Note: the PDK is modified. The flow below ran on IHP SG13G2 with a modified .lib file, in which the cells' delays, pin capacitances and power were randomly rescaled. The results are therefore not those of the original IHP SG13G2. The other PDK files (.lef, .gds, wire RC) are unchanged.

--- src/rtl/fault_chk_pkg.sv ---
// Shared types and constants for the fault-response checker: FSM states,
// MISR feedback polynomial, "no mismatch" marker and default parameter values.
package fault_chk_pkg;

    localparam int RESP_W_DEF = 28;
    localparam int STEPS_DEF  = 256;
    localparam int FID_W_DEF  = 16;

    localparam logic [27:0] MISR_POLY   = 28'h0000009;
    localparam logic [8:0]  NO_MISMATCH = 9'h100;

    typedef enum logic [1:0] {
        ST_IDLE,
        ST_GOLD,
        ST_RUN,
        ST_REPORT
    } state_e;

endpackage

--- src/rtl/resp_misr.sv ---
// Multiple-input signature register: shift left, fold the MSB back through the
// polynomial, xor in the response. load_seed restarts the signature from zero.
module resp_misr
    import fault_chk_pkg::*;
#(
    parameter int W = RESP_W_DEF
) (
    input  logic         clk,
    input  logic         rst,
    input  logic         load_seed,
    input  logic         en,
    input  logic [W-1:0] din,
    output logic [W-1:0] sig
);

    localparam logic [W-1:0] POLY = W'(MISR_POLY);

    logic [W-1:0] sig_q;
    logic [W-1:0] sig_d;
    logic [W-1:0] base;

    always_comb begin
        base  = load_seed ? '0 : sig_q;
        sig_d = sig_q;
        if (en) begin
            sig_d = {base[W-2:0], 1'b0} ^ (base[W-1] ? POLY : '0) ^ din;
        end
    end

    always_ff @(posedge clk) begin
        if (rst) begin
            sig_q <= '0;
        end else begin
            sig_q <= sig_d;
        end
    end

    assign sig = sig_q;

endmodule

--- config.mk ---
export PLATFORM = ihp-sg13g2
export DESIGN_NAME = resp_misr
export DESIGN_NICKNAME = d
export VERILOG_FILES = /design/src/rtl/fault_chk_pkg.sv /design/src/rtl/resp_misr.sv
export SDC_FILE = /design/constraint.sdc
export NUM_CORES = 1
export LEC_CHECK = 0
export BUFFER_PORTS_ARGS = -buffer_cell sg13g2_buf_2
export CELL_PAD_IN_SITES_DETAIL_PLACEMENT = 1
export CELL_PAD_IN_SITES_GLOBAL_PLACEMENT = 2
export CORE_MARGIN = 20
export CORE_UTILIZATION = 33
export CTS_CLUSTER_SIZE = 7
export DETAILED_ROUTE_END_ITERATION = 16
export GPL_ROUTABILITY_DRIVEN = 0
export LIB_FILES = /design/modified/sg13g2_stdcell_typ_1p20V_25C.lib
export PLACE_DENSITY_LB_ADDON = 0.08
export SYNTH_ARGS = -nofsm -noshare
export SYNTH_HDL_FRONTEND = slang
export SYNTH_SLANG_ARGS = --single-unit
--- constraint.sdc ---
create_clock -name clk -period 1.3 [get_ports clk]
set_clock_uncertainty 0.2 [all_clocks]
set_input_delay 0.065 -clock clk [delete_from_list [all_inputs] [get_ports clk]]
set_output_delay 0.065 -clock clk [all_outputs]
set_load 0.005 [all_outputs]
--- ihp-sg13g2_excerpts/config.mk ---
# From ihp-sg13g2/config.mk (excerpt)
# A value set with ?= is a default, which the design's own settings replace.
export DONT_USE_CELLS += \
sg13g2_lgcp_1 \
sg13g2_sighold \
sg13g2_slgcp_1 \
sg13g2_dfrbp_2
export IO_PLACER_V ?= Metal2
export IO_PLACER_H ?= Metal3
export MIN_ROUTING_LAYER    ?= Metal2
export MAX_ROUTING_LAYER    ?= Metal5
--- ihp-sg13g2_excerpts/tech.lef ---
# From ihp-sg13g2/lef/sg13g2_tech.lef (excerpt)
LAYER Metal1
  TYPE ROUTING ;
  DIRECTION HORIZONTAL ;
  PITCH 0.42 ;
  WIDTH 0.16 ;
END Metal1
LAYER Metal2
  TYPE ROUTING ;
  DIRECTION VERTICAL ;
  PITCH 0.48 ;
  WIDTH 0.20 ;
END Metal2
LAYER Metal3
  TYPE ROUTING ;
  DIRECTION HORIZONTAL ;
  PITCH 0.42 ;
  WIDTH 0.20 ;
END Metal3
LAYER Metal4
  TYPE ROUTING ;
  DIRECTION VERTICAL ;
  PITCH 0.48 ;
  WIDTH 0.20 ;
END Metal4
LAYER Metal5
  TYPE ROUTING ;
  DIRECTION HORIZONTAL ;
  PITCH 0.42 ;
  WIDTH 0.20 ;
END Metal5
# From ihp-sg13g2/lef/sg13g2_stdcell.lef (excerpt)
SITE CoreSite
  CLASS CORE ;
  SIZE 0.48 BY 3.78 ;
END CoreSite
--- ihp-sg13g2_excerpts/setRC.tcl ---
# From ihp-sg13g2/setRC.tcl (excerpt)
# kohm/um and pF/um, for estimates until the routed wires are extracted.
set_layer_rc -layer Metal2 -resistance 2.53519E-03 -capacitance 1.69121E-04
set_layer_rc -layer Metal3 -resistance 1.54329E-03 -capacitance 1.82832E-04
set_layer_rc -layer Metal4 -resistance 6.31424E-04 -capacitance 1.66454E-04
set_layer_rc -layer Metal5 -resistance 6.84051E-04 -capacitance 8.57431E-05
set_wire_rc -signal -resistance 2.07259E-03 -capacitance 1.73072E-04
set_wire_rc -clock -resistance 2.48603E-03 -capacitance 1.44812E-04
--- ihp-sg13g2_excerpts/modified/cells.lib ---
/* modified .lib (not the original values) */
/* An excerpt, not the whole library; the values are the modified ones that the flow read. Cells:
   for some kinds of gate, the type with the most instances after synthesis of the first run. It
   also covers part of the worst setup path after layout of the first run. Some of that path's arcs
   have their delay table, with only the index points near the path's slews and loads. Of an arc's
   conditions, only those that set its delay on the path are kept. The other tables are samples, cut
   to their first index points. Other cells, attributes and tables are omitted. */
/* /design/modified/sg13g2_stdcell_typ_1p20V_25C.lib (modified) */
library (sg13g2_stdcell_typ_1p20V_25C) {
  delay_model : table_lookup;
  capacitive_load_unit (1,pf);
  leakage_power_unit : "1pW";
  time_unit : "1ns";
  voltage_unit : "1V";
  nom_voltage : 1.2;
  power_lut_template (POWER_7x7ds1) {
    variable_1 : input_transition_time;
    variable_2 : total_output_net_capacitance;
  }
  lu_table_template (TIMING_DELAY_7x7ds1) {
    variable_1 : input_net_transition;
    variable_2 : total_output_net_capacitance;
  }
  power_lut_template (passive_POWER_7x1ds1) {
    variable_1 : input_transition_time;
  }
  cell (sg13g2_a21oi_1) {
    area : 9.072;
    cell_leakage_power : 127.069;
    pin (Y) {
      direction : "output";
      function : "!((A1*A2)+B1)";
      max_capacitance : 0.3;
      timing () {
        related_pin : "A1";
        timing_sense : negative_unate;
        timing_type : combinational;
        cell_rise (TIMING_DELAY_7x7ds1) {
          index_1 ("0.0186, 0.0966");
          index_2 ("0.001, 0.0234");
          values ( \
            "0.0694271, 0.26448", \
            "0.107519, 0.31252" \
          );
        }
      }
      internal_power () {
        related_pin : "B1";
        rise_power (POWER_7x7ds1) {
          index_1 ("0.0186, 0.0966");
          index_2 ("0.001, 0.0234, 0.039");
          values ( \
            "0.00143311, 0.00171904, 0.00169266", \
            "0.00139512, 0.00156001, 0.0015907" \
          );
        }
      }
    }
    pin (A1) {
      direction : "input";
      capacitance : 0.00213988;
    }
    pin (A2) {
      direction : "input";
      capacitance : 0.00216514;
    }
    pin (B1) {
      direction : "input";
      capacitance : 0.00204359;
    }
  }
  cell (sg13g2_buf_4) {
    area : 14.5152;
    cell_leakage_power : 347.475;
    pin (X) {
      direction : "output";
      function : "A";
      max_capacitance : 1.2;
      timing () {
        related_pin : "A";
        timing_sense : positive_unate;
        timing_type : combinational;
        cell_rise (TIMING_DELAY_7x7ds1) {
          index_1 ("0.0186, 0.0966, 0.174");
          index_2 ("0.001, 0.0936, 0.156");
          values ( \
            "0.0907043, 0.187484, 0.243832", \
            "0.144079, 0.242373, 0.298428", \
            "0.181848, 0.283308, 0.339146" \
          );
        }
      }
    }
    pin (A) {
      direction : "input";
      capacitance : 0.00303576;
    }
  }
  cell (sg13g2_dfrbpq_1) {
    area : 48.9888;
    cell_leakage_power : 638.145;
    pin (Q) {
      direction : "output";
      function : "IQ";
      max_capacitance : 0.3;
      timing () {
        related_pin : "CLK";
        timing_sense : non_unate;
        timing_type : rising_edge;
        cell_rise (TIMING_DELAY_7x7ds1) {
          index_1 ("0.0186, 0.0966, 0.174");
          index_2 ("0.001, 0.0234");
          values ( \
            "0.229779, 0.325687", \
            "0.285008, 0.381762", \
            "0.322741, 0.419318" \
          );
        }
      }
    }
    pin (CLK) {
      direction : "input";
      capacitance : 0.00254811;
      internal_power () {
        rise_power (passive_POWER_7x1ds1) {
          index_1 ("0.0186, 0.0966, 0.174");
          values ( \
            "0.00894791, 0.00863501, 0.00865639" \
          );
        }
      }
    }
    pin (D) {
      direction : "input";
      capacitance : 0.00130605;
    }
    pin (RESET_B) {
      direction : "input";
      capacitance : 0.00467973;
    }
    ff (IQ,IQN) {
      clear : "RESET_B'";
      clocked_on : "CLK";
      next_state : "D";
    }
  }
  cell (sg13g2_inv_2) {
    area : 7.2576;
    cell_leakage_power : 136.032;
    pin (Y) {
      direction : "output";
      function : "!(A)";
      max_capacitance : 0.6;
      timing () {
        related_pin : "A";
        timing_sense : negative_unate;
        timing_type : combinational;
        cell_rise (TIMING_DELAY_7x7ds1) {
          index_1 ("0.0186, 0.0966");
          index_2 ("0.001, 0.0468, 0.078");
          values ( \
            "0.0202064, 0.0952614, 0.14413", \
            "0.0380398, 0.143189, 0.194018" \
          );
        }
      }
    }
    pin (A) {
      direction : "input";
      capacitance : 0.00510739;
    }
  }
  cell (sg13g2_nand4_1) {
    area : 10.8864;
    cell_leakage_power : 143.768;
    pin (Y) {
      direction : "output";
      function : "!(A*B*C*D)";
      max_capacitance : 0.3;
      timing () {
        related_pin : "B";
        timing_sense : negative_unate;
        timing_type : combinational;
        cell_fall (TIMING_DELAY_7x7ds1) {
          index_1 ("0.0186, 0.0966");
          index_2 ("0.001, 0.0234, 0.039");
          values ( \
            "0.0690865, 0.241722, 0.360386", \
            "0.0941914, 0.272788, 0.392034" \
          );
        }
      }
    }
    pin (A) {
      direction : "input";
      capacitance : 0.00258393;
    }
    pin (B) {
      direction : "input";
      capacitance : 0.00270931;
    }
    pin (C) {
      direction : "input";
      capacitance : 0.00272616;
    }
    pin (D) {
      direction : "input";
      capacitance : 0.00269941;
    }
  }
  cell (sg13g2_nor2b_1) {
    area : 9.072;
    cell_leakage_power : 221.439;
    pin (Y) {
      direction : "output";
      function : "!(A+!B_N)";
      max_capacitance : 0.3;
      timing () {
        related_pin : "A";
        timing_sense : negative_unate;
        timing_type : combinational;
        cell_rise (TIMING_DELAY_7x7ds1) {
          index_1 ("0.0186, 0.0966");
          index_2 ("0.001, 0.0234");
          values ( \
            "0.0339091, 0.161364", \
            "0.0559239, 0.195226" \
          );
        }
      }
    }
    pin (A) {
      direction : "input";
      capacitance : 0.0020172;
    }
    pin (B_N) {
      direction : "input";
      capacitance : 0.00156349;
    }
  }
  cell (sg13g2_o21ai_1) {
    area : 9.072;
    cell_leakage_power : 211.489;
    pin (Y) {
      direction : "output";
      function : "!((A1+A2)*B1)";
      max_capacitance : 0.3;
      timing () {
        related_pin : "A1";
        timing_sense : negative_unate;
        timing_type : combinational;
        cell_rise (TIMING_DELAY_7x7ds1) {
          index_1 ("0.0186, 0.0966, 0.174");
          index_2 ("0.001, 0.0234, 0.039");
          values ( \
            "0.104941, 0.351094, 0.519645", \
            "0.149697, 0.40197, 0.570965", \
            "0.178798, 0.445511, 0.615124" \
          );
        }
      }
    }
    pin (A1) {
      direction : "input";
      capacitance : 0.00262981;
    }
    pin (A2) {
      direction : "input";
      capacitance : 0.00260567;
    }
    pin (B1) {
      direction : "input";
      capacitance : 0.00250351;
    }
  }
  cell (sg13g2_or3_1) {
    area : 12.7008;
    cell_leakage_power : 98.7576;
    pin (X) {
      direction : "output";
      function : "(A+B+C)";
      max_capacitance : 0.3;
      timing () {
        related_pin : "B";
        timing_sense : positive_unate;
        timing_type : combinational;
        cell_rise (TIMING_DELAY_7x7ds1) {
          index_1 ("0.0966, 0.174, 0.3294");
          index_2 ("0.001, 0.0234, 0.039");
          values ( \
            "0.101853, 0.169863, 0.213838", \
            "0.127791, 0.197093, 0.241026", \
            "0.165496, 0.237155, 0.281314" \
          );
        }
      }
    }
    pin (A) {
      direction : "input";
      capacitance : 0.00210133;
    }
    pin (B) {
      direction : "input";
      capacitance : 0.00204738;
    }
    pin (C) {
      direction : "input";
      capacitance : 0.00194649;
    }
  }
  cell (sg13g2_tiehi) {
    area : 7.2576;
    cell_leakage_power : 51.6788;
    pin (L_HI) {
      direction : "output";
      function : "1";
    }
  }
  cell (sg13g2_xnor2_1) {
    area : 14.5152;
    cell_leakage_power : 214.244;
    pin (Y) {
      direction : "output";
      function : "!(A^B)";
      max_capacitance : 0.3;
      internal_power () {
        related_pin : "B";
        rise_power (POWER_7x7ds1) {
          index_1 ("0.0186, 0.0966, 0.174");
          index_2 ("0.001, 0.0234, 0.039");
          values ( \
            "0.00493189, 0.00491139, 0.0047995", \
            "0.00472283, 0.00482057, 0.00479682", \
            "0.00472629, 0.00482922, 0.00479512" \
          );
        }
      }
    }
    pin (A) {
      direction : "input";
      capacitance : 0.0053407;
    }
    pin (B) {
      direction : "input";
      capacitance : 0.00483389;
    }
  }
  cell (sg13g2_xor2_1) {
    area : 14.5152;
    pin (X) {
      direction : "output";
      function : "(A^B)";
      max_capacitance : 0.3;
      timing () {
        related_pin : "A";
        timing_sense : positive_unate;
        timing_type : combinational;
        when : "!B";
        cell_rise (TIMING_DELAY_7x7ds1) {
          index_1 ("0.0966, 0.174");
          index_2 ("0.001, 0.0234, 0.039");
          values ( \
            "0.148922, 0.331306, 0.45553", \
            "0.183048, 0.364567, 0.488547" \
          );
        }
      }
    }
    pin (A) {
      direction : "input";
      capacitance : 0.00545801;
    }
    pin (B) {
      direction : "input";
      capacitance : 0.00487883;
    }
  }
}
(results with the modified .lib)
# Word-level counts from Yosys, hierarchy flattened
# Index checks and enable logic that the tools add are counted.
# Widths: inputs -> output; s select.
[totals]
regBits = 28
out_inout_bits = 28
wordCells = 5
inputBits = 32
[op_classes]
bitwise_logic = 2
n_mux = 2
[op_table]
columns = ["op", "count"]
rows = [
  ["$mux 28", 1],
  ["$xor 28x28->28", 1],
  ["$xor 28x4->28", 1],
  ["$mux 4", 1],
]

# Logic depth before layout (Yosys ltp)
# Gate-level depths: netlist of the first run.
[depth]
ltp_word = 4
ltp_mapped = 5
mapped_depth_nobuf = 3

# Least setup slack after synthesis of the first run
# No wires, ideal clock.
[synth_path]
kind = "reg2reg"
startpoint = "reg sig_q[27] (netlist: sig[27])"
endpoint = "reg sig_q[3] (netlist: sig[3])"
slack_ns = 0.266
stages_incl_launch_ff = 4
arrival_ns = 0.642
setup_ns = 0.192
required_time_ns = 0.908
path_buffers = 0
period_less_slack_ns = 1.034
cell_sequence = "dfrbpq_1 xor2_1 or3_1 nand4_1"
[synth_between]
elab_chain_cells = 4
[synth_lines]
columns = ["element", "line", "rtl"]
rows = [
  ["from (decl)", "resp_misr.sv:18", "logic [W-1:0] sig_q;"],
  ["from (signal assigned)", "resp_misr.sv:34", "sig_q <= sig_d;"],
  ["$mux 28", "resp_misr.sv:23", "base = load_seed ? '0 : sig_q;"],
  ["$mux 4", "resp_misr.sv:26", "sig_d = {base[W-2:0], 1'b0} ^ (base[W-1] ? POLY : '0) ^ din;"],
  ["$xor 28x4->28", "resp_misr.sv:26", ""],
  ["$xor 28x28->28", "resp_misr.sv:26", ""],
]
# Every way passes these cells.
# A chain may end at the register's enable or synchronous reset.

# Final worst setup path of the first run
# Ends and elaborated chain as after synthesis.

# Cells and area after synthesis of the first run, for the excerpt's cell types
[synth_cells_by_type]
columns = ["lib_cell", "count", "total_area_um2"]
rows = [
  ["dfrbpq_1", 28, 1371.7],
  ["xnor2_1", 27, 391.9],
  ["a21oi_1", 27, 244.9],
  ["o21ai_1", 27, 244.9],
  ["nor2b_1", 17, 154.2],
  ["buf_4", 4, 58.1],
  ["nand4_1", 3, 32.7],
  ["xor2_1", 1, 14.5],
  ["or3_1", 1, 12.7],
  ["inv_2", 1, 7.3],
  ["tiehi", 1, 7.3],
  ["other types (8)", 23, 357.4],
  ["total", 160, 2897.6],
]

# Cell delays on the worst setup path of the routed design of the first run
# With extracted wires. A load is pins plus wire; the timer also models wire resistance, so a delay can differ from the table's value at that load.
[layout_path_start]
kind = "reg2reg"
launch_clock_arrival_ns = 0.2538
[layout_path_arcs]
columns = ["lib_cell", "pins", "edge_in_out", "wire_delay_in_ns", "in_slew_ns", "fanout", "output_load_pF", "arc_delay_ns", "t_out_ns"]
rows = [
  ["dfrbpq_1", "CLK -> Q", "rise -> rise", 0.0000, 0.0660, 4, 0.0206, 0.3473, 0.6011],
  ["xor2_1", "A -> X", "rise -> rise", 0.0002, 0.1334, 2, 0.0093, 0.2322, 0.8335],
  ["or3_1", "B -> X", "rise -> rise", 0.0001, 0.1471, 1, 0.0079, 0.1399, 0.9736],
  ["nand4_1", "B -> Y", "rise -> fall", 0.0001, 0.0452, 1, 0.0019, 0.0846, 1.0582],
]
[layout_capture]
arrival_ns = 1.0583
required_time_ns = 1.1825
slack_ns = 0.1242

(results with the modified .lib)
==> results of run 1 <==
final cells by class:
cell class | count | area, um2 | area share [%]
clock buffers | 5 | 72.6 | 1.77
inverters | 2 | 12.7 | 0.309
multi-input cells | 116 | 1250 | 30.4
flip-flops and latches | 28 | 1370 | 33.4
tie cells | 28 | 203 | 4.95
repair buffers | 112 | 1200 | 29.1
through the flow:
stage / utilization, % / cell area [um2] / std cells
final: 48.6 / 4110 / 291
after global routing: 48.6 / 4110 / 291
after CTS: 48.6 / 4110 / 291
after detailed placement: 41.9 / 3540 / 256
after floorplan: - / 3090 / 187
after global placement: 41.9 / 3540 / 256
metal layers:
metal	vias up	GRT usage (%)	routed length [um]
Metal2	625	13.5	3720
Metal1	794	-	-
Metal3	0	8.05	2840
Metal5	-	0	0
Metal4	0	0	0
where the power goes:
group,switching (mW),internal (mW)
sequential,0.0266,0.996
clock,0.177,0.0725
combinational,0.114,0.116
worst min-delay path, delay by kind of cell:
family	cells	cell delay, ns
xor gates and xnor gates	1	0.09
and+or+nand+nor	1	0.06
AOI/OAI and AO/OA	1	0.09
buffers and inverters	1	0.12
synth_stat cells:
| cell | instances |
|---|---|
| sg13g2_buf_4 | 4 |
| sg13g2_nand4_1 | 3 |
| sg13g2_tiehi | 1 |
| sg13g2_xor2_1 | 1 |
| sg13g2_xnor2_1 | 27 |
| sg13g2_nor2_1 | 1 |
| sg13g2_inv_2 | 1 |
| sg13g2_dfrbpq_1 | 28 |
| sg13g2_buf_2 | 4 |
| sg13g2_buf_16 | 2 |
| sg13g2_nand3b_1 | 1 |
| sg13g2_o21ai_1 | 27 |
| sg13g2_or3_1 | 1 |
| sg13g2_nand2_1 | 1 |
| sg13g2_nor2b_1 | 17 |
| sg13g2_nor2b_2 | 10 |
| sg13g2_a21oi_1 | 27 |
| sg13g2_inv_1 | 1 |
| sg13g2_buf_8 | 3 |
logic make-up (layout without fill, tap and decap cells):
logic type	count (synthesis)	count (layout)	share of synthesized area, %
flip-flops	28	28	47.3
XOR/XNOR	28	28	14.0
buffers and inverters	15	119	9.27
other	1	28	0.250
AO/OA/AOI/OAI	54	54	16.9
AND/OR/NAND/NOR	34	34	12.2
cell usage in the layout (no fill, tap or decap), types with 10 or more instances in the layout:
cell type / count
sg13g2_a21oi_1: 27
sg13g2_dfrbpq_1: 28
sg13g2_xnor2_1: 27
sg13g2_buf_2: 61
sg13g2_dlygate4sd3_1: 30
sg13g2_buf_1: 21
sg13g2_nor2b_2: 10
sg13g2_o21ai_1: 27
sg13g2_nor2b_1: 17
sg13g2_tiehi: 28
path summary, 6_finish.rpt:
| check | to | slack (ns) | cells past startpoint |
|---|---|---|---|
| worst max register to register | sig[3] | 0.12 | 3 |
| worst min-delay path | sig[18] | 0.02 | 4 |
| worst max-delay path | sig[3] | 0.12 | 3 |
| worst min register to register | sig[3] | 0.30 | 2 |
what timing repair did:
action,4_1_cts,5_1_grt
endpoints found under the setup margin,0,0
setup buffers,0,0
hold endpoints to repair,28,0
hold buffers,30,0
==> out/qor.log, run 1 <==
[setup_path] highest net fanout along the worst path 4
[detailed_routing] total DRC errors in the routed layout 0
[floorplanning] horizontal die dimension 134 um
[setup_path] crit path kind reg2reg
[clock_tree] Clock Latency Late Sink 0.25 ns
[detailed_routing] initial DRC count 13
[setup_path] Startpoint Class flip-flop
[clock_tree] clock sinks 28
[setup_path] origin of the critical flop-to-flop path sig[27]
[synth] cell type with the highest aggregate area in the netlist sg13g2_dfrbpq_1
[run_status] run status completed
[setup_path] cell family contributing the most delay on the critical path flip-flops
[hold_path] class of the tightest hold or removal check in2reg
[setup_path] data required time at the worst endpoint 1.18 ns
[clock_tree] number of gates resized after CTS 0
[synth] Synth Instances 160
[layout] net count reported at finish 325
[timing] Setup Viol. Count Final 0
[timing] Period Utilization, post-route 90.4%
[layout] share of cells above drive strength 1 26.5%
[synth] yosys warns 1
[hold_path] hold path startpoint load_seed
[layout] number of diodes added for antenna fixing 0
[clock_tree] buffers from clock root to sink, at most 2
[grt] first-pass GRT wire length 10300 um
[pwr] power per unit of standard cell area 366 mW/mm2
[setup_path] CP startpoint sig[27]
[grt] leftover overflow at the end of global routing 0
[setup_path] ordered cell list for the critical path xor2_1, or3_1, nand4_1
[grt] initial antenna violation count 0
[synth] sequential area share after synthesis 47.3%
[detailed_routing] Final ANT Viol Nets 0
[synth] main area contributors after synthesis sg13g2_dfrbpq_1 (47%), sg13g2_xnor2_1 (14%), sg13g2_a21oi_1 (8.5%)
[timing] fmax 850 MHz
[timing] Total Negative Setup Slacks 0 ns
[timing] setup repair after global routing missed its margin no
[timing] pins over their fanout limit 0
[detailed_routing] Detailed Route WL 6560 um
[floorplanning] core area 0.00845 mm2
[grt] Total Routing Usage GR 5.21%
[layout] area growth from synthesis to layout 41.7%
[grt] pin count of the biggest net entering global routing 9
[setup_path] capturing element type of the critical path flip-flop
[pwr] leakage power of the design 260 nW
[place] worst slack at placement 0.108 ns
[detailed_routing] routed vias 1419
[floorplanning] Vert. Die Dim 134 um
[grt] via count of the first global-routing pass 1606
[clock_tree] TritonCTS Buffers 5
[clock_tree] clock root buffer master sg13g2_buf_4
[timing] Final Hold Viols 0
[setup_path] Worst Path Arrival 1.06 ns
[detailed_routing] number of detailed-route iterations in the first pass 3
[timing] tightest hold margin 0.0163 ns
[timing] Slew Limit Fails 0
[timing] smallest setup slack after layout 0.124 ns
[detailed_routing] number of vias per cell 4.88
[synth] fraction of synthesized cell area taken by the top area cell type 47.3%
[clock_tree] clock tree from TritonCTS built
[setup_path] cell with the biggest individual delay on the critical path sg13g2_dfrbpq_1
[setup_path] Slowest Stage Delay on Critical Path 0.35 ns
[place] HPWL after DPL 5270 um
[pwr] total power after layout 1.50 mW
[layout] number of flip-flops in the largest register 28
[setup_path] sum of buffers and inverters on the critical path 0
[timing] Max-Slew Margin vs Limit 91.6%
[layout] number of filler instances in the final layout 592
[clock_tree] clock transition time at the flip-flop clock pins of the worst setup and hold paths 0.07 ns
[floorplanning] Well Taps 0
[clock_tree] H-tree lvl count 2
[synth] count of cell types in the netlist 19
[floorplanning] die area 0.0179 mm2
[synth] Avg Inst Size Synth 18.1 um2
[pwr] peak supply drop 3.08 mV
[detailed_routing] routed len/inst 22.5 um
[synth] Yosys reg bits 28
[floorplanning] IO Pins 60
[timing] time the final worst path needs with I/O delays and setup 1.18 ns
[floorplanning] initial standard-cell utilization of the core 34.3%
[synth] post-synthesis instance area 0.00290 mm2
[floorplanning] Core Rows 24
[place] number of I/O port buffers 59
[timing] actual transition at the worst max-transition pin 0.211 ns
[job] number of max-cap violations 0
No activity file was read; power rests on OpenSTA's default activity.
==> run 2: changes to the inputs <==
--- a/config.mk
+++ b/config.mk
@@ -5,6 +5,7 @@
 export SDC_FILE = /design/constraint.sdc
 export NUM_CORES = 1
 export LEC_CHECK = 0
+export ABC_AREA = 1
 export BUFFER_PORTS_ARGS = -buffer_cell sg13g2_buf_2
 export CELL_PAD_IN_SITES_DETAIL_PLACEMENT = 1
 export CELL_PAD_IN_SITES_GLOBAL_PLACEMENT = 2
(results with the modified .lib)
==> run 2 against run 1 <==
Register-to-register slack gained 0.096 ns. Sequential share of layout area is 3.2 points lower. Utilization shrank 0.26 points.
==> out/qor.log, run 2 <==
[run_status] run status completed
[hold_path] hold path startpoint en
[detailed_routing] number of detailed-route iterations in the first pass 2 [-1]
[synth] most common cell in the netlist sg13g2_nor2_1
[timing] time the final worst path needs with I/O delays and setup 1.22 ns [+0.0421 ns]
[layout] commonest non-fill, non-tap cell in the layout sg13g2_buf_2
[clock_tree] Clock Latency Late Sink 0.25 ns [about the same]
[layout] number of diodes added for antenna fixing 0 [unchanged]
[synth] cell type with the highest aggregate area in the netlist sg13g2_dfrbpq_1
[clock_tree] H-tree lvl count 2 [unchanged]
[clock_tree] clock transition time at the flip-flop clock pins of the worst setup and hold paths 0.06 ns [about the same]
[grt] Total Routing Usage GR 4.84% [-0.37 points]
[clock_tree] clock root buffer master sg13g2_buf_4
[grt] initial antenna violation count 0 [unchanged]
[timing] smallest setup slack after layout 0.0821 ns [-0.0421 ns]
[timing] pins over their fanout limit 0 [unchanged]
[floorplanning] die area 0.0196 mm2 [+9.6%]
[floorplanning] horizontal die dimension 140 um [+4.7%]
[synth] most numerous cell types in the synthesized netlist sg13g2_nor2_1 (36), sg13g2_inv_1 (29), sg13g2_a21oi_1 (28), sg13g2_dfrbpq_1 (28), sg13g2_xor2_1 (27)
[detailed_routing] Final ANT Viol Nets 0 [unchanged]
[floorplanning] Well Taps 0 [unchanged]
[pwr] sequential share of power 66.2% [-1.9 points]
[grt] most utilized layer in the global route result Metal2
[setup_path] crit path kind in2reg
[grt] leftover overflow at the end of global routing 0 [unchanged]
[timing] setup repair after global routing missed its margin no
[timing] Period Utilization, post-route 93.7% [+3.2 points]
[detailed_routing] routed len/inst 19.4 um [-14%]
[synth] Synth Instances 215 [+34%]
[floorplanning] Vert. Die Dim 140 um [+4.7%]
[timing] Total Negative Setup Slacks 0 ns [unchanged]
[clock_tree] clock sinks 28 [unchanged]
[setup_path] origin of the critical flop-to-flop path sig[27]
[detailed_routing] Metal3 wire length 3000 um [+5.6%]
[pwr] share of total power consumed by net switching 21.5% [+0.35 points]
[layout] net count reported at finish 382 [+18%]
[setup_path] Worst Path Arrival 1.10 ns [+0.04 ns]
[floorplanning] IO Pins 60 [unchanged]
[synth] fraction of synthesized cell area taken by the top area cell type 41.6% [-5.8 points]
[floorplanning] Core Rows 25 [+4.2%]
[setup_path] capture point of the worst reg-to-reg path sig[0]
[clock_tree] TritonCTS Buffers 5 [unchanged]
[pwr] internal power 1.20 mW [+1.5%]
[synth] Avg Inst Size Synth 15.3 um2 [-15%]
[detailed_routing] number of vias per cell 4.42 [-9.4%]
[detailed_routing] routed vias 1537 [+8.3%]
[setup_path] data required time at the worst endpoint 1.19 ns [about the same]
[hold_path] worst-case hold path end point sig[18]
[floorplanning] core area 0.00939 mm2 [+11%]
[timing] fmax 821 MHz [-3.5%]
[synth] main area contributors after synthesis sg13g2_dfrbpq_1 (42%), sg13g2_xor2_1 (12%), sg13g2_nor2_1 (7.9%)
[synth] yosys warns 1 [unchanged]
[timing] Slew Limit Fails 0 [unchanged]
[job] number of max-cap violations 0 [unchanged]
[pwr] peak supply drop 2.20 mV [-29%]
[place] worst slack at placement 0.117 ns [+0.00976 ns]
[grt] routing usage on Metal2 12.1% [-1.4 points]
[layout] leading cell types in the layout, fill and taps excluded sg13g2_buf_2 (62), sg13g2_nor2_1 (36), sg13g2_dlygate4sd3_1 (33)
[place] number of I/O port buffers 59 [unchanged]
[grt] grt Metal4 use 0% [unchanged]
[synth] Yosys reg bits 28 [unchanged]
[detailed_routing] initial DRC count 46 [+33]
[timing] Setup Viol. Count Final 0 [unchanged]
[setup_path] worst reg2reg path depth 5 [+2]
[setup_path] Startpoint Class input port
[clock_tree] clock tree from TritonCTS built
[setup_path] highest net fanout along the worst path 8 [+4]
[synth] sequential area share after synthesis 41.6% [-5.8 points]
[grt] via count of the first global-routing pass 1764 [+9.8%]
[layout] area growth from synthesis to layout 37.6%
[hold_path] class of the tightest hold or removal check in2reg
[clock_tree] buffers from clock root to sink, at most 2 [unchanged]
[detailed_routing] wire length on Metal4 0 um [unchanged]
[timing] Max-Slew Margin vs Limit 90.2% [-1.3 points]
[pwr] leakage power of the design 287 nW [+11%]
[grt] Metal3 routing resource usage after global routing 7.78% [-0.27 points]
[timing] Final Hold Viols 0 [unchanged]
[floorplanning] initial standard-cell utilization of the core 35.1% [+0.83 points]
[pwr] Comb pwr share 17.7% [+2.4 points]
[layout] share of cells above drive strength 1 31.0% [+4.6 points]
[synth] count of cell types in the netlist 15 [-4]
[place] HPWL after DPL 5460 um [+3.5%]
[grt] first-pass GRT wire length 10600 um [+2.8%]
[detailed_routing] Detailed Route WL 6760 um [+3.1%]
[pwr] part of the power in the clock network 16.1% [-0.5 points]
[detailed_routing] total DRC errors in the routed layout 0 [unchanged]
[pwr] total power after layout 1.53 mW [+2.0%]
[synth] Most used DFF post-synth sg13g2_dfrbpq_1
[timing] actual transition at the worst max-transition pin 0.245 ns [+0.0334 ns]
[layout] number of flip-flops in the largest register 28 [unchanged]
[setup_path] Reg2Reg Setup Slack 0.22 ns [+0.10 ns]
[grt] pin count of the biggest net entering global routing 9 [unchanged]
[hold_path] hold-critical path depth 5 [+1]
[synth] post-synthesis instance area 0.00330 mm2 [+14%]
[pwr] net switching power 0.329 mW [+3.7%]
[pwr] power per unit of standard cell area 338 mW/mm2 [-7.7%]
[detailed_routing] wire length on Metal2 3760 um [+1.2%]
[setup_path] capturing element type of the critical path flip-flop
[run 2: cell count changes after synthesis, sizes merged, moves of 3 or more]
cell   previous run  this run
o21ai            27         0
inv               2        30
nor2              1        56
nand4             3         0
xor2              1        27
nand2             1         4
xnor2            27         0
[run 2: stage by stage]
stage,hold WS (ns),util (%),instances,cell area (um2)
floorplan,0.0180,-,242,3490
global placement,0.145,41.8,310,3920
detailed placement,0.148,41.8,310,3920
CTS,0.0105,48.3,348,4540
global route,0.0304,48.3,348,4540
finish,0.0160,48.3,348,4540
[run 2: per-layer routing]
layer   vias up  share of wire [%]
Metal1      906                  -
Metal4        0                  0
Metal5        -                  0
Metal3        0                 44
Metal2      631                 56
[run 2: cell type report]
type	count	area [um2]
tie cells	28	203
multi-input cells	145	1500
fillers	678	4850
inverters	30	169
clock buffers	5	72.6
repair buffers	112	1220
flip-flops and latches	28	1370
[run 2: power groups by stage]
stage	Sequential [mW]	Clock, mW	Combinational, mW
5_1_grt	1.02	0.302	0.313
6_report	1.01	0.247	0.271
3_5_place_dp	1.03	0	0.244
2_1_floorplan	1.03	0	0.158
3_3_place_gp	1.03	0	0.243
4_1_cts	1.01	0.275	0.279
[run 2: what timing repair did]
item / in CTS / in global routing
gates resized for setup: 0 / 2
setup buffers: 0 / 0
endpoints found under the setup margin: 0 / 6
hold endpoints to repair: 28 / 0
hold buffers: 33 / 0
[run 2: cell families (layout without fill, tap and decap cells)]
logic type / after synthesis / after routing / synth area share (%)
AOI/OAI and AO/OA: 28 / 28 / 7.70
xor gates and xnor gates: 27 / 27 / 11.9
and+or+nand+nor: 90 / 90 / 25.9
buffers and inverters: 41 / 147 / 12.8
other: 1 / 28 / 0.220
DFF: 28 / 28 / 41.6
[run 2: worst max path at each step]
stage	startpoint	endpoint
floorplan	sig[27]	sig[0]
global placement	load_seed	sig[15]
CTS	rst	sig[23]
finish	rst	sig[23]
detailed placement	load_seed	sig[15]
global route	rst	sig[5]
[run 2: worst max-delay path, stage by stage]
cell and delay, ns:
sg13g2_dlygate4sd3_1 0.46, sg13g2_buf_2 0.15, sg13g2_buf_2 0.16, sg13g2_a21oi_1 0.14, sg13g2_nor2b_2 0.12
==> run 3: changes to the inputs <==
--- a/config.mk
+++ b/config.mk
@@ -7,6 +7,7 @@
 export LEC_CHECK = 0
 export ABC_AREA = 1
 export BUFFER_PORTS_ARGS = -buffer_cell sg13g2_buf_2
+export CAP_MARGIN = 10
 export CELL_PAD_IN_SITES_DETAIL_PLACEMENT = 1
 export CELL_PAD_IN_SITES_GLOBAL_PLACEMENT = 2
 export CORE_MARGIN = 20
@@ -15,6 +16,7 @@
 export DETAILED_ROUTE_END_ITERATION = 16
 export GPL_ROUTABILITY_DRIVEN = 0
 export LIB_FILES = /design/modified/sg13g2_stdcell_typ_1p20V_25C.lib
+export MAX_ROUTING_LAYER = Metal4
 export PLACE_DENSITY_LB_ADDON = 0.08
 export SYNTH_ARGS = -nofsm -noshare
 export SYNTH_HDL_FRONTEND = slang
(results with the modified .lib)
==> run 3 against run 2 <==
Total power increased by 0.19%. Clock-buffer cell count is the same. Global-route usage increased by 1.9 points. Combinational power barely moved. Worst hold slack worse by 0.0016 ns. Fmax down 0.25%. Non-clock buffer count unchanged. Utilization unchanged. Critical path type unchanged. Largest cell class unchanged.
==> out/qor.log, run 3 (same netlist as run 2, synthesis figures left out) <==
[timing] Setup Viol. Count Final 0 [unchanged]
[timing] Slew Limit Fails 0 [unchanged]
[detailed_routing] routed len/inst 19.5 um [+0.47%]
[place] number of I/O port buffers 59 [unchanged]
[detailed_routing] wire length on Metal4 0 um [unchanged]
[timing] Final Hold Viols 0 [unchanged]
[floorplanning] Well Taps 0 [unchanged]
[timing] Total Negative Setup Slacks 0 ns [unchanged]
[timing] time the final worst path needs with I/O delays and setup 1.22 ns [+0.00307 ns]
[place] HPWL after DPL 5460 um [unchanged]
[pwr] total power after layout 1.54 mW [+0.19%]
[grt] Total Routing Usage GR 6.74% [+1.9 points]
[floorplanning] initial standard-cell utilization of the core 35.1% [unchanged]
[detailed_routing] number of detailed-route iterations in the first pass 4 [+2]
[floorplanning] Vert. Die Dim 140 um [unchanged]
[clock_tree] H-tree lvl count 2 [unchanged]
[timing] Period Utilization, post-route 93.9% [+0.24 points]
[floorplanning] core area 0.00939 mm2 [unchanged]
[timing] actual transition at the worst max-transition pin 0.249 ns [+0.00459 ns]
[detailed_routing] number of vias per cell 4.43 [+0.26%]
[run_status] run status completed
[clock_tree] clock root buffer master sg13g2_buf_4
[layout] leading cell types in the layout, fill and taps excluded sg13g2_buf_2 (62), sg13g2_nor2_1 (36), sg13g2_dlygate4sd3_1 (33)
[grt] leftover overflow at the end of global routing 0 [unchanged]
[setup_path] Worst Path Arrival 1.11 ns [about the same]
[floorplanning] die area 0.0196 mm2 [unchanged]
[pwr] peak supply drop 2.20 mV [about the same]
[setup_path] highest net fanout along the worst path 8 [unchanged]
[pwr] leakage power of the design 287 nW [unchanged]
[layout] number of flip-flops in the largest register 28 [unchanged]
[grt] via count of the first global-routing pass 1775 [+0.62%]
[detailed_routing] Metal3 wire length 2990 um [-0.37%]
[floorplanning] Core Rows 25 [unchanged]
[layout] share of cells above drive strength 1 31.0% [unchanged]
[clock_tree] TritonCTS Buffers 5 [unchanged]
[detailed_routing] initial DRC count 35 [-24%]
[layout] number of diodes added for antenna fixing 0 [unchanged]
[detailed_routing] Detailed Route WL 6800 um [+0.47%]
[detailed_routing] Final ANT Viol Nets 0 [unchanged]
[setup_path] Startpoint Class input port
[setup_path] data required time at the worst endpoint 1.19 ns [about the same]
[floorplanning] horizontal die dimension 140 um [unchanged]
[grt] first-pass GRT wire length 10600 um [+0.21%]
[layout] final core utilization 48.3% [unchanged]
[clock_tree] clock transition time at the flip-flop clock pins of the worst setup and hold paths 0.06 ns [about the same]
[clock_tree] Clock Latency Late Sink 0.25 ns [about the same]
[timing] setup repair after global routing missed its margin no
[job] number of max-cap violations 0 [unchanged]
[timing] fmax 819 MHz [-0.25%]
[layout] area growth from synthesis to layout 37.6% [unchanged]
[floorplanning] IO Pins 60 [unchanged]
[setup_path] crit path kind in2reg
[setup_path] capturing element type of the critical path flip-flop
[clock_tree] buffers from clock root to sink, at most 2 [unchanged]
[layout] net count reported at finish 382 [unchanged]
[clock_tree] clock sinks 28 [unchanged]
[grt] pin count of the biggest net entering global routing 9 [unchanged]
[detailed_routing] wire length on Metal2 3800 um [+1.1%]
[hold_path] class of the tightest hold or removal check in2reg
[detailed_routing] total DRC errors in the routed layout 0 [unchanged]
[timing] Max-Slew Margin vs Limit 90.1% [-0.18 points]
[grt] initial antenna violation count 0 [unchanged]
[timing] pins over their fanout limit 0 [unchanged]
[clock_tree] post-CTS setup buffer count 0 [unchanged]
[detailed_routing] routed vias 1541 [+0.26%]
[pwr] power per unit of standard cell area 338 mW/mm2 [+0.19%]
[clock_tree] clock tree from TritonCTS built
[layout] commonest non-fill, non-tap cell in the layout sg13g2_buf_2
-- run 3: cell counts in the layout (fill, tap and decap cells not counted) --
Identical to the previous run, type by type.
-- run 3: routing by layer --
metal	up-vias	share of wire, %	GRT usage (%)
Metal3	0	44	7.78
Metal1	907	-	-
Metal2	634	56	12.1
Metal4	0	0	0
Metal5	-	0	-
-- run 3: final timing paths --
| kind | start | end | slack, ns | cells past startpoint |
|---|---|---|---|---|
| min reg2reg | sig[24] | sig[24] | 0.31 | 3 |
| min | en | sig[18] | 0.01 | 5 |
| max | rst | sig[23] | 0.08 | 5 |
| max reg2reg | sig[27] | sig[0] | 0.21 | 5 |
-- run 3: worst max-delay path, cell delays in order --
cell	delay, ns
sg13g2_dlygate4sd3_1	0.46
sg13g2_buf_2	0.15
sg13g2_buf_2	0.16
sg13g2_a21oi_1	0.14
sg13g2_nor2b_2	0.13
-- run 3: where the power goes --
part | switching [mW] | total (mW) | internal, mW
registers | 0.0180 | 1.01 | 0.996
clock network | 0.177 | 0.250 | 0.0725
logic | 0.137 | 0.271 | 0.134
-- run 3: final cells by class --
type	count	area, um2
clock buffer	5	72.6
fill	678	4850
inverter	30	169
multi-input combinational	145	1500
sequential	28	1370
tie	28	203
timing repair buffer	112	1220
-- run 3: metrics by stage --
step	hold WS [ns]	instances	setup WS (ns)	cell area, um2
floorplan	0.0180	242	0.336	3490
global placement	0.145	310	0.142	3920
detailed placement	0.148	310	0.117	3920
CTS	0.0105	348	0.0432	4540
global route	0.0305	348	0.0376	4540
finish	0.0145	348	0.0790	4540
-- run 3: what timing repair did --
item,CTS,global route
endpoints found under the hold margin,28,0
gates resized for setup,0,2
setup endpoints to repair,0,6
hold buffers,33,0
